===== src/rtl/rom_reload_pkg.sv =====
// Shared types and constants for the ROM reload writer: FSM states, word geometry
// and the width of the written-word counter.
package rom_reload_pkg;

    typedef enum logic [1:0] {
        IDLE   = 2'd0,
        LOAD   = 2'd1,
        DRAIN  = 2'd2,
        SETTLE = 2'd3
    } state_t;

    localparam int WORD_BYTES = 4;
    localparam int BYTE_SHIFT = $clog2(WORD_BYTES);
    localparam int WORDS_W    = 17;
    localparam int ENTRY_W    = 64;

endpackage


===== src/rtl/rom_reload_fifo.sv =====
// Synchronous FIFO with show-ahead output: rdata always shows the oldest entry,
// and a pop in the same cycle as a push makes room for it.
module rom_reload_fifo #(
    parameter int DEPTH = 8,
    parameter int WIDTH = 64
) (
    input  logic             clk,
    input  logic             nrst,
    input  logic             push,
    input  logic             pop,
    input  logic [WIDTH-1:0] wdata,
    output logic [WIDTH-1:0] rdata,
    output logic             full,
    output logic             empty
);
    localparam int PTR_W = $clog2(DEPTH);

    logic [WIDTH-1:0] mem [DEPTH];
    logic [PTR_W-1:0] wr_ptr;
    logic [PTR_W-1:0] rd_ptr;
    logic [PTR_W:0]   count;
    logic             do_push;
    logic             do_pop;

    assign do_pop  = pop & ~empty;
    assign do_push = push & (~full | do_pop);

    always_ff @(posedge clk or negedge nrst) begin
        if (!nrst) begin
            wr_ptr <= '0;
            rd_ptr <= '0;
            count  <= '0;
        end else begin
            if (do_push) wr_ptr <= wr_ptr + 1'b1;
            if (do_pop)  rd_ptr <= rd_ptr + 1'b1;
            case ({do_push, do_pop})
                2'b10:   count <= count + 1'b1;
                2'b01:   count <= count - 1'b1;
                default: count <= count;
            endcase
        end
    end

    // Storage needs no reset: rdata is only meaningful while the FIFO is non-empty.
    always_ff @(posedge clk) begin
        if (do_push) mem[wr_ptr] <= wdata;
    end

    assign rdata = mem[rd_ptr];
    assign full  = (count == (PTR_W + 1)'(DEPTH));
    assign empty = (count == '0);

endmodule


===== src/rtl/rom_reload_writer.sv =====
// Buffers word writes from the UART ROM loader and replays them to a byte-addressed
// memory write port, holding the CPU in reset until the load has fully landed.
module rom_reload_writer
    import rom_reload_pkg::*;
#(
    parameter int FIFO_DEPTH    = 8,
    parameter int ADDR_W        = 18,
    parameter int SETTLE_CYCLES = 16
) (
    input  logic               clk,
    input  logic               nrst,
    input  logic               in_active,
    input  logic               in_wr,
    input  logic [31:0]        in_addr,
    input  logic [31:0]        in_data,
    output logic               mem_req,
    output logic [ADDR_W-1:0]  mem_addr,
    output logic [31:0]        mem_wdata,
    input  logic               mem_ack,
    output logic               cpu_hold,
    output logic               reload_done,
    output logic               overflow,
    output logic               range_err,
    output logic [WORDS_W-1:0] words_written,
    output state_t             fsm_state
);
    localparam int IDX_W = ADDR_W - BYTE_SHIFT;
    localparam int SC_W  = (SETTLE_CYCLES > 1) ? $clog2(SETTLE_CYCLES) : 1;
    localparam logic [SC_W-1:0] SETTLE_LAST = SC_W'(SETTLE_CYCLES - 1);

    state_t              state;
    state_t              state_next;
    logic                active_q;
    logic                rise;
    logic                fall;
    logic                load_start;
    logic                wr_valid;
    logic                in_range;
    logic                push;
    logic                pop;
    logic                full;
    logic                empty;
    logic [ENTRY_W-1:0]  head;
    logic [SC_W-1:0]     quiet_cnt;
    logic                settled;
    logic                addr_hi_unused;

    assign rise     = in_active & ~active_q;
    assign fall     = ~in_active & active_q;
    assign wr_valid = in_wr & in_active;
    assign in_range = (in_addr >> IDX_W) == '0;

    // mem_req/mem_ack: mem_req stays high with mem_addr/mem_wdata stable until a
    // cycle where mem_ack is also high; that cycle completes the transfer and the
    // next entry (if any) is presented immediately. mem_ack alone does nothing.
    assign pop  = mem_req & mem_ack;
    assign push = wr_valid & in_range & (~full | pop);

    rom_reload_fifo #(
        .DEPTH (FIFO_DEPTH),
        .WIDTH (ENTRY_W)
    ) u_fifo (
        .clk   (clk),
        .nrst  (nrst),
        .push  (push),
        .pop   (pop),
        .wdata ({in_data, in_addr}),
        .rdata (head),
        .full  (full),
        .empty (empty)
    );

    assign mem_req        = ~empty;
    assign mem_addr       = mem_req ? {head[IDX_W-1:0], {BYTE_SHIFT{1'b0}}} : '0;
    assign mem_wdata      = mem_req ? head[63:32] : '0;
    assign addr_hi_unused = |head[31:IDX_W];

    assign settled   = (quiet_cnt == SETTLE_LAST);
    assign cpu_hold  = (state != IDLE);
    assign fsm_state = state;

    always_ff @(posedge clk or negedge nrst) begin
        if (!nrst) begin
            state    <= IDLE;
            active_q <= 1'b0;
        end else begin
            state    <= state_next;
            active_q <= in_active;
        end
    end

    always_comb begin
        state_next  = state;
        load_start  = 1'b0;
        reload_done = 1'b0;
        unique case (state)
            IDLE: begin
                if (rise) begin
                    state_next = LOAD;
                    load_start = 1'b1;
                end
            end
            LOAD: begin
                if (fall) state_next = DRAIN;
            end
            DRAIN: begin
                if (rise)       state_next = LOAD;
                else if (empty) state_next = SETTLE;
            end
            SETTLE: begin
                if (rise) begin
                    state_next = LOAD;
                end else if (settled) begin
                    state_next  = IDLE;
                    reload_done = 1'b1;
                end
            end
            default: state_next = IDLE;
        endcase
    end

    // Counts quiet cycles since the last completed write (or load start), saturating
    // at the settle length, so SETTLE releases SETTLE_CYCLES after the last ack.
    always_ff @(posedge clk or negedge nrst) begin
        if (!nrst) begin
            quiet_cnt <= '0;
        end else if (load_start || pop) begin
            quiet_cnt <= '0;
        end else if (!settled) begin
            quiet_cnt <= quiet_cnt + 1'b1;
        end
    end

    always_ff @(posedge clk or negedge nrst) begin
        if (!nrst) begin
            words_written <= '0;
            overflow      <= 1'b0;
            range_err     <= 1'b0;
        end else begin
            if (load_start) begin
                words_written <= '0;
                overflow      <= 1'b0;
                range_err     <= 1'b0;
            end else if (pop && (words_written != '1)) begin
                words_written <= words_written + 1'b1;
            end
            // A drop in the load-start cycle still leaves its flag set.
            if (wr_valid && !in_range)               range_err <= 1'b1;
            if (wr_valid && in_range && full && !pop) overflow <= 1'b1;
        end
    end

endmodule


===== config.mk =====
export PLATFORM = ihp-sg13g2
export DESIGN_NAME = rom_reload_writer
export DESIGN_NICKNAME = d
export VERILOG_FILES = /design/src/rtl/rom_reload_pkg.sv /design/src/rtl/rom_reload_fifo.sv /design/src/rtl/rom_reload_writer.sv
export SDC_FILE = /design/constraint.sdc
export NUM_CORES = 1
export LEC_CHECK = 0
export ABC_AREA = 1
export BUFFER_PORTS_ARGS = -buffer_cell sg13g2_buf_2
export CAP_MARGIN = 20
export CORE_MARGIN = 22
export CORE_UTILIZATION = 40
export CTS_CLUSTER_DIAMETER = 200
export DETAILED_ROUTE_END_ITERATION = 7
export GPL_TIMING_DRIVEN = 1
export PLACE_DENSITY_LB_ADDON = 0.12
export SKIP_LAST_GASP = 1
export SLEW_MARGIN = 5
export SYNTH_ARGS = -nofsm -noshare
export SYNTH_HDL_FRONTEND = slang
export SYNTH_SLANG_ARGS = --single-unit

===== constraint.sdc =====
create_clock -name clk -period 1.69 [get_ports clk]
set_clock_uncertainty 0.2 [all_clocks]
set_input_delay 0.169 -clock clk [delete_from_list [all_inputs] [get_ports clk]]
set_output_delay 0.169 -clock clk [all_outputs]
set_load 0.01 [all_outputs]

# == Word level (Yosys, flattened, before mapping) ==
# Memories as Yosys holds them, arrays and structs flattened.
# Cells that the tools add are included.
# op_classes
addsub,6
mux,24
n_bitwise,14
eq_ne,13
n_reduce_logical,17
# ops
op,n
$mux W17,2
$logic_not A32 Y1,1
$mux W32,1
$mux W18,1
$add A17 B1 Y17 const B,1
$ne A17 B17 Y1 const B,1
$mux W2,6
$mux W1,10
$reduce_bool A2 Y1,5
$add A4 B1 Y4 const B,2
$and A1 B1 Y1,8
$eq A4 B4 Y1 const B,2
$mux W4,2
$pmux W2 S4,1
$pmux W4 S2,1
$add A3 B1 Y3 const B,2
$eq A2 B2 Y1 const B,3
$ne A3 B3 Y1 const B,2
$logic_and A1 B1 Y1,5
$eq A2 B1 Y1 const B,2
$logic_not A4 Y1,1
$ne A2 B2 Y1 const B,2
$not A1 Y1,4
$reduce_and A4 Y1,1
6 further kinds,8
# totals
ram_bits,512
inputBits,69
register_bits,36
out_inout_bits,74
memories,1
elab_cells,84
# memory_table
name,words,width,read_ports,rd_ports_with_merged_regs,wr,line,rtl
u_fifo.mem,8,64,1,0,1,rom_reload_fifo.sv:18,logic [WIDTH-1:0] mem [DEPTH];

# == Depth between registers and ports, before layout ==
# Gate-level depths: netlist (run 1).
# logic_depth
ltp_word,8
mapped_depth,13
mapped_depth_nobuf,12

# == Modules after synthesis ==
# Synthesis (run 1) repeated with hierarchy kept, for this count alone.
# hier_totals
hier_cells,2765
area_unflattened_um2,49339.6
# by_module_without_submodules
mod,n_inst,seq_area_each_um2,cells_each,area_per_inst_um2
rom_reload_fifo,1,25572.2,2506,46144.5
rom_reload_writer,1,1273.7,259,3195.2

# == Worst setup path after synthesis (run 1) ==
# OpenSTA, ideal clock, no wires.
# synth_path
path_kind,reg2reg
startpoint,register words_written[0]
endpoint,register words_written[10]
setup_time_ns,0.119
arrival_ns,1.527
path_slack_ns,-0.156
stages_incl_launch_ff,14
required_ns,1.371
synth_period_minus_slack_ns,1.846
n_path_buf,3
cell_sequence,dfrbpq_1 nand2_2 nor3_2 nand4_1 nor3_2 nand4_1 nor3_2 nand4_1 buf_4 nand2_2 buf_8 buf_16 nand2_2 nand2_2
# synth_via
elab_chain_cells,3
word_cells_on_any_way,6
classes_between,add/sub: 1; eq/ne: 1; mux: 2; reduce/logical: 2
# synth_rtl
element,line,rtl
"start, declared",rom_reload_writer.sv:24,"output logic [WORDS_W-1:0] words_written,"
"start signal, assigned",rom_reload_writer.sv:145,words_written <= words_written + 1'b1;
$add A17 B1 Y17 or $ne A17 B17 Y1 (tied branches),"rom_reload_writer.sv:145, rom_reload_writer.sv:144",
$mux W17 or $logic_and A1 B1 Y1 (tied branches),rom_reload_writer.sv:144,end else if (pop && (words_written != '1)) begin
$mux W17 or $reduce_bool A2 Y1 (tied branches),n/a,
# Parallel ways exist; a longest one is shown, timed or not. The select of a mux whose other input is x is not followed.
# A chain may end at the register's enable or synchronous reset.

# == Final worst setup path (run 1) ==
# layout_path
startpoint,register words_written[1]
endpoint,register words_written[6]
# The elaborated chain is that of the path after synthesis.

==> summary.md, run 1 <==
| Metric | Value |
|---|---|
| Vias | 16779 |
| Leakage | 2.816 uW |
| Reg-to-Reg Start | words_written[1]$_DFFE_PN0P_ |
| Clock sink total | 420 |
| Share of layout cells above drive strength 1 | 0.1771 |
| Complex-gate fraction of the synthesized area | 0.1301 |
| Dpl ws | -0.2302 ns |
| CP endpoint kind | register |
| Outcome | complete, but fails checks |
| Root Driver | buf_16 |
| Min-Delay Path Class | in2reg |
| Power Total | 31770 uW |
| Initial core utilization | 0.4063 |
| Tapcells | 0 |
| Total number of H-tree levels | 3 |
| Multiplexer share of the synthesized area | 0 |
| Setup CP Type | reg2reg |
| Post-layout util | 0.5498 |
| WL Metal2 | 40300 um |
| Yosys warns | 1 |
| Routed wl Metal3 | 34560 um |
| Top Ports | 143 |
| Largest family of logic cells by synthesized area | simple AND/OR/NAND/NOR gates |
| Startpoint types | register |
| Maximum vdd ir drop | 23.08 mV |
| Area of placed instances | 42760 um^2 |
| Clock power share | 0.270 |
| Critical Path AT | 1.72 ns |
| First-pass GRT wire length | 116400 um |
| Pwr/cell area | 656.6 nW/um^2 |
| Std-Cell Core Area | 88030 um^2 |
| # rows | 78 |
| Vias in the first global route | 17269 |
| Clk slew on worst S/H paths | 0.02 ns |
| Hpwl dp | 56300 um |
| Fin crit period | 1.750 ns |
| Overflow after GRT | 0 |
| Largest net degree at the start of global routing | 9 |
| DRC violations left | 0 |
| GR Util All Layers | 0.08266 |
| Final instance area | 48390 um^2 |
| DRT Pass-1 Iters | 5 |
| Most common cell after layout, fill and taps aside | nand2_1 |
| Flop pwr share | 0.441 |
| Worst skew pair latency | 0.29 ns |
| Yosys reg bits | 420 |
| Final hold violations | 0 |
| Synth-to-Final Area Change | 35.29% |
| Critical R2R Capture | words_written[6]$_DFFE_PN0P_ |
| Metal4 wire length | 1345 um |
| Pins over their fanout limit | 0 |
| CTS tree | built |
| Seq/Total Area, Yosys | 0.5753 |
| CTS Buffer Depth | 3 |
| Fmax | 571.5 MHz |
| Most frequent cells in the layout | nand2_1 (455), dfrbpq_1 (413), o21ai_1 (393), tiehi (384), nand3_1 (216) |
| Endpoints failing setup | 25 |
| Die width | 343.0 um |
| RSZ-0062 raised after global routing | yes |
| XOR/XNOR share of the synthesized area | 0.003652 |
| R2R Setup Slk | -0.06 ns |
| Switching power | 7582 uW |
| Hold Path Origin | in_addr[1] |
| Post-synthesis simple-gate area fraction | 0.2397 |
| MaxCap Viol Count | 0 |
| Hold Path Depth | 3 |
| NumNets Final | 3093 |
| N_diodes | 0 |
| Worst reg2reg path depth | 12 |
| Worst Tran Pin Value | 0.2968 ns |
| Die area | 117700 um^2 |
| Comb pwr share | 0.289 |
| Fin crit share | 1.035 |
| Critical Path RT | 1.66 ns |
| Placed cell count | 2890 |
| Placer Congestion | 0.5001 |
| Fin cells | 3026 |
| DR WL/cell | 25.18 um |
| Antenna-violating nets left | 0 |
| Initial antenna violation count | 0 |
| Final worst-path setup slack | -0.05981 ns |
| Slew headroom | 0.8816 |
| CTS Buf Count | 62 |
| CP max FO | 8 |
| Synth Instances | 2209 |
| Die span in y | 343.0 um |
| Top FF cell, synth | dfrbpq_1 |
| Failing checks | setup timing |
| Pint | 24190 uW |
| Mean area per synthesized cell | 16.19 um^2 |
| Final slew viol count | 0 |
| Post-synthesis cell area | 35770 um^2 |
| Yosys cell types | 30 |
| Initial DRC Count | 648 |
| Vias/cell | 5.545 |
| Buffers added on ports | 140 |
| # fillers | 4821 |
| Sw frac | 0.2386 |
| Final wirelength | 76200 um |
| Hold EP | u_fifo.mem[4][1]$_DFFE_PP_ |
## how the worst max path moves through the flow
stage	end	slack, ns	startpoint
finish	words_written[6]$_DFFE_PN0P_	-0.06	words_written[1]$_DFFE_PN0P_
global route	words_written[2]$_DFFE_PN0P_	-0.22	words_written[1]$_DFFE_PN0P_
CTS	mem_wdata[10]	-0.07	u_fifo.rd_ptr[0]$_DFFE_PN0P_
detailed placement	u_fifo.mem[6][60]$_DFFE_PP_	-0.23	in_addr[23]
global placement	u_fifo.mem[1][13]$_DFFE_PP_	-0.20	in_addr[18]
floorplan	words_written[10]$_DFFE_PN0P_	-0.12	words_written[1]$_DFFE_PN0P_
## metrics by stage
stage,setup TNS (ns),hold WS [ns]
after floorplan,-1.489,0.001230
after CTS,-3.765,0.002815
after global placement,-62.10,0.07291
final,-0.6951,0.04179
after global routing,-19.91,0.02088
after detailed placement,-66.36,0.07729
## critical path: stages, from the launching register on
cell and delay, ns:
dfrbpq_2 0.18, nand2_2 0.06, nor3_2 0.09, nand4_1 0.16, nor3_2 0.11, nand4_1 0.12, buf_2 0.11, nor3_2 0.08
nand4_1 0.16, buf_2 0.15, buf_8 0.09, nand3_1 0.05, nand2_2 0.05
## flip-flops by register name, summed over array words and instances (netlist names)
| register | count |
|---|---|
| u_fifo.mem | 384 |
| words_written | 17 |
| quiet_cnt | 4 |
| u_fifo.count | 4 |
| u_fifo.rd_ptr | 3 |
| u_fifo.wr_ptr | 3 |
| fsm_state | 2 |
| active_q | 1 |
| overflow | 1 |
| range_err | 1 |
## cell families (layout without fill, tap and decap cells)
logic type | count (synthesis) | after routing
AND/OR/NAND/NOR | 1019 | 1019
buffers and inverters | 258 | 691
XOR/XNOR | 9 | 9
AO/OA/AOI/OAI | 501 | 501
flip-flops | 420 | 420
other | 2 | 386
## cells in the mapped netlist, types with 22 or more instances
| cell | n | area share |
|---|---|---|
| nand2_1 | 462 | 0.094 |
| dfrbpq_1 | 420 | 0.58 |
| o21ai_1 | 393 | 0.10 |
| nand3_1 | 216 | 0.055 |
| nand2b_1 | 192 | 0.049 |
| buf_1 | 150 | 0.030 |
| inv_1 | 86 | 0.013 |
| a22oi_1 | 56 | 0.017 |
| a21oi_1 | 50 | 0.013 |
| and3_1 | 48 | 0.017 |
| nor2_1 | 43 | 0.0087 |
| nand2_2 | 22 | 0.0067 |
## metal layers
layer   part of all wire  track usage  vias up
Metal5                 0            0        -
Metal2              0.53       0.1945     7551
Metal3              0.45       0.1404      241
Metal1                 -            -     8987
Metal4             0.018    0.0008312        0
## power by group through the flow
stage	registers, uW	logic [uW]	clock network [uW]
after floorplan	14100	3650	0
after global routing	14000	10100	9020
final	14000	9170	8570
after detailed placement	14100	6770	0
after global placement	14100	6740	0
after CTS	14000	8250	8670
## what timing repair did
| action | CTS | global route |
|---|---|---|
| gates resized for setup | 163 | 85 |
| cloned | 0 | 0 |
| endpoints found under the hold margin | 208 | 3 |
| hold buffers | 36 | 2 |
| endpoints found under the setup margin | 66 | 439 |
| setup buffers | 19 | 17 |
| pin swaps | 49 | 54 |
## area by class of cell
cell class	count	area, um^2	share of cell area
clock inverter	1	10.89	0.0002250
timing repair buffer	538	8058	0.1665
inverter	87	524.4	0.01084
multi-input combinational	1529	13460	0.2782
clock buffer	65	2948	0.06093
sequential	420	20590	0.4254
tie	386	2801	0.05789
Power figures use the tool's default switching activity.
==> run 2: changes to the inputs <==
==> constraint.sdc (replaced) <==
create_clock -name clk -period 1.7 [get_ports clk]
set_clock_uncertainty 0.2 [all_clocks]
set_input_delay 0.17 -clock clk [delete_from_list [all_inputs] [get_ports clk]]
set_output_delay 0.17 -clock clk [all_outputs]
set_load 0.01 [all_outputs]
==> run 2 against run 1 <==
Combinational power fell by 2.8%. Global-route usage increased by 0.083 points. Maximum frequency fell by 2.6%. Final cell count down 0.40%. First-iteration DRC count is 2.3% higher. Largest cell class unchanged. The flow still finishes with violations (setup timing). Die area unchanged. Clock-buffer cell count did not move.
==> summary.md, run 2 (synthesized netlist as in run 1, its figures left out) <==
| Metric | Value |
|---|---|
| Outcome | complete, but fails checks |
| Failing checks | setup timing |
| Area of the multi-input gates | 13500 um^2 (+0.27%) |
| Std-Cell Core Area | 88030 um^2 (unchanged) |
| CP max stage delay | 0.19 ns (about the same) |
| Pwr/cell area | 649.7 nW/um^2 (-1.0%) |
| WL Metal2 | 40470 um (+0.43%) |
| Metal2 Resource Use GR | 0.1989 (+0.004373) |
| Vias | 16708 (-0.42%) |
| Metal3 Use GR | 0.1405 (about the same) |
| Most common cell after layout, fill and taps aside | nand2_1 |
| GR peak layer | Metal2 |
| Critical Path AT | 1.77 ns (+0.05 ns) |
| CTS tree | built |
| Clock sink total | 420 (unchanged) |
| Area of placed instances | 42700 um^2 (-0.15%) |
| Root Driver | buf_16 |
| DR WL/cell | 25.26 um (+0.31%) |
| Worst-path cell chain | nand2_2 -> nor3_2 -> nand4_1 -> nor3_2 -> nand4_1 -> buf_2 -> nor3_2 -> nand4_1 -> buf_2 -> buf_8 -> nand3_1 -> nand2_2 |
| Fin cells | 3014 (-0.40%) |
| CP max FO | 8 (unchanged) |
| Endpoints failing setup | 33 (+32%) |
| # rows | 78 (unchanged) |
| GR Util All Layers | 0.08348 (+0.0008262) |
| Slew headroom | 0.8995 (+0.01790) |
| Buffers added on ports | 140 (unchanged) |
| Hpwl dp | 56470 um (+0.29%) |
| Vias/cell | 5.543 (about the same) |
| Pins over their fanout limit | 0 (unchanged) |
| Final instance area | 48270 um^2 (-0.26%) |
| Die width | 343.0 um (unchanged) |
| Min-Delay Path Class | in2reg |
| Final hold violations | 0 (unchanged) |
| Fmax | 556.7 MHz (-2.6%) |
| Largest reg by FF count | u_fifo.mem |
| Die span in y | 343.0 um (unchanged) |
| Initial DRC Count | 663 (+2.3%) |
| Final worst-path setup slack | -0.09644 ns (-0.03664 ns) |
| RSZ-0062 raised after global routing | yes |
| Total number of H-tree levels | 3 (unchanged) |
| Setup CP Type | reg2reg |
| Critical-path top delay cell | dfrbpq_2 |
| Placed cell count | 2881 (-0.31%) |
| CP endpoint kind | register |
| Initial antenna violation count | 0 (unchanged) |
| Post-route setup TNS | -1.430 ns (-0.7352 ns) |
| Worst Tran Pin Value | 0.2519 ns (-0.04487 ns) |
| Largest net degree at the start of global routing | 9 (unchanged) |
| Share of layout cells above drive strength 1 | 0.1768 (-0.0002901) |
| N_diodes | 0 (unchanged) |
| Overflow after GRT | 0 (unchanged) |
| Top Ports | 143 (unchanged) |
| Placer Congestion | 0.5005 (about the same) |
| Startpoint types | register |
| Initial core utilization | 0.4063 (unchanged) |
| Critical Path RT | 1.67 ns (about the same) |
| Fin crit period | 1.796 ns (+0.04664 ns) |
| Antenna-violating nets left | 0 (unchanged) |
| Metal4 GRT Util | 0.0001446 (-0.0006866) |
| Worst skew pair latency | 0.29 ns (about the same) |
| Tapcells | 0 (unchanged) |
| Final slew viol count | 0 (unchanged) |
| CTS Buf Count | 62 (unchanged) |
| Clk slew on worst S/H paths | 0.03 ns (about the same) |
| First-pass GRT wire length | 117500 um (+0.94%) |
| DRC violations left | 0 (unchanged) |
| Final wirelength | 76130 um (about the same) |
| Power Total | 31360 uW (-1.3%) |
| NumNets Final | 3081 (-0.39%) |
| Die area | 117700 um^2 (unchanged) |
| Dpl ws | -0.2232 ns (+0.006935 ns) |
| MaxCap Viol Count | 0 (unchanged) |
| Metal4 wire length | 971 um (-28%) |
| DRT Pass-1 Iters | 6 (+1) |
| Leakage | 2.819 uW (about the same) |
| Maximum vdd ir drop | 23.83 mV (+3.3%) |
| Synth-to-Final Area Change | 34.94% |
| FF/Latch Area | 20590 um^2 (unchanged) |
| # fillers | 4822 (+0.021%) |
| CTS Buffer Depth | 3 (unchanged) |
| Top Registers | u_fifo.mem (384), words_written (17) |
| Routed wl Metal3 | 34690 um (+0.38%) |
| Vias in the first global route | 17400 (+0.76%) |
| Fin crit share | 1.057 (+0.02134) |
| Max reg flops | 384 (unchanged) |
| Most frequent cells in the layout | nand2_1 (458), dfrbpq_1 (413), o21ai_1 (393), tiehi (384), nand3_1 (216) |
-- run 2: cell count changes in the layout (fill, tap and decap cells not counted), moves of 3 or more --
| cell | delta |
|---|---|
| buf_4 | -12 |
| a21oi_1 | -10 |
| a21oi_2 | +10 |
| buf_1 | -9 |
| buf_2 | +6 |
| dlygate4sd3_1 | +3 |
| nand2_1 | +3 |
| nand2_2 | -3 |
-- run 2: power by group --
group / internal, uW / switching, uW
Combinational: 4510 / 4390
Clock: 5560 / 2940
Sequential: 13800 / 169
Total: 23900 / 7500
-- run 2: per-stage QoR --
step / utilization / hold slack [ns]
final: 0.5483 / 0.03443
after global routing: 0.5483 / 0.01743
after CTS: 0.5436 / 0.0008586
after detailed placement: 0.4850 / 0.07661
after global placement: 0.4850 / 0.07441
after floorplan: - / 0.002230
-- run 2: final timing paths --
path | start | end | slack (ns) | cells past startpoint
max reg2reg | words_written[1]$_DFFE_PN0P_ | words_written[6]$_DFFE_PN0P_ | -0.1 | 12
min reg2reg | u_fifo.mem[4][58]$_DFFE_PP_ | u_fifo.mem[4][58]$_DFFE_PP_ | 0.08 | 2
max | words_written[1]$_DFFE_PN0P_ | words_written[6]$_DFFE_PN0P_ | -0.1 | 12
min in group asynchronous | nrst | words_written[0]$_DFFE_PN0P_ | 0.29 | 2
max in group asynchronous | nrst | u_fifo.wr_ptr[2]$_DFFE_PN0P_ | 0.62 | 4
min | in_addr[1] | u_fifo.mem[4][1]$_DFFE_PP_ | 0.03 | 3
-- run 2: per-layer routing --
layer	part of all wire	up-vias
Metal5	0	-
Metal4	0.013	0
Metal3	0.46	187
Metal2	0.53	7573
Metal1	-	8948
-- run 2: area by class of cell --
type	count	share of cell area
repair buffers	526	0.1639
multi-input cells	1529	0.2797
inverters	87	0.01049
tie cells	386	0.05804
flip-flops and latches	420	0.4265
clock inverters	1	0.0002255
clock buffers	65	0.06109
-- run 2: worst max-delay path: cells and delay by family, from the launching register on --
kind	cells	cell delay, ns
DFF	1	0.19
and+or+nand+nor	9	0.93
buffers and inverters	3	0.36
-- run 2: repair_timing --
item / CTS / global route
hold buffers: 39 / 1
resized for setup: 192 / 44
pin swaps: 68 / 52
gates cloned: 0 / 0
endpoints found under the hold margin: 223 / 1
setup buffers: 18 / 13
endpoints found under the setup margin: 66 / 412
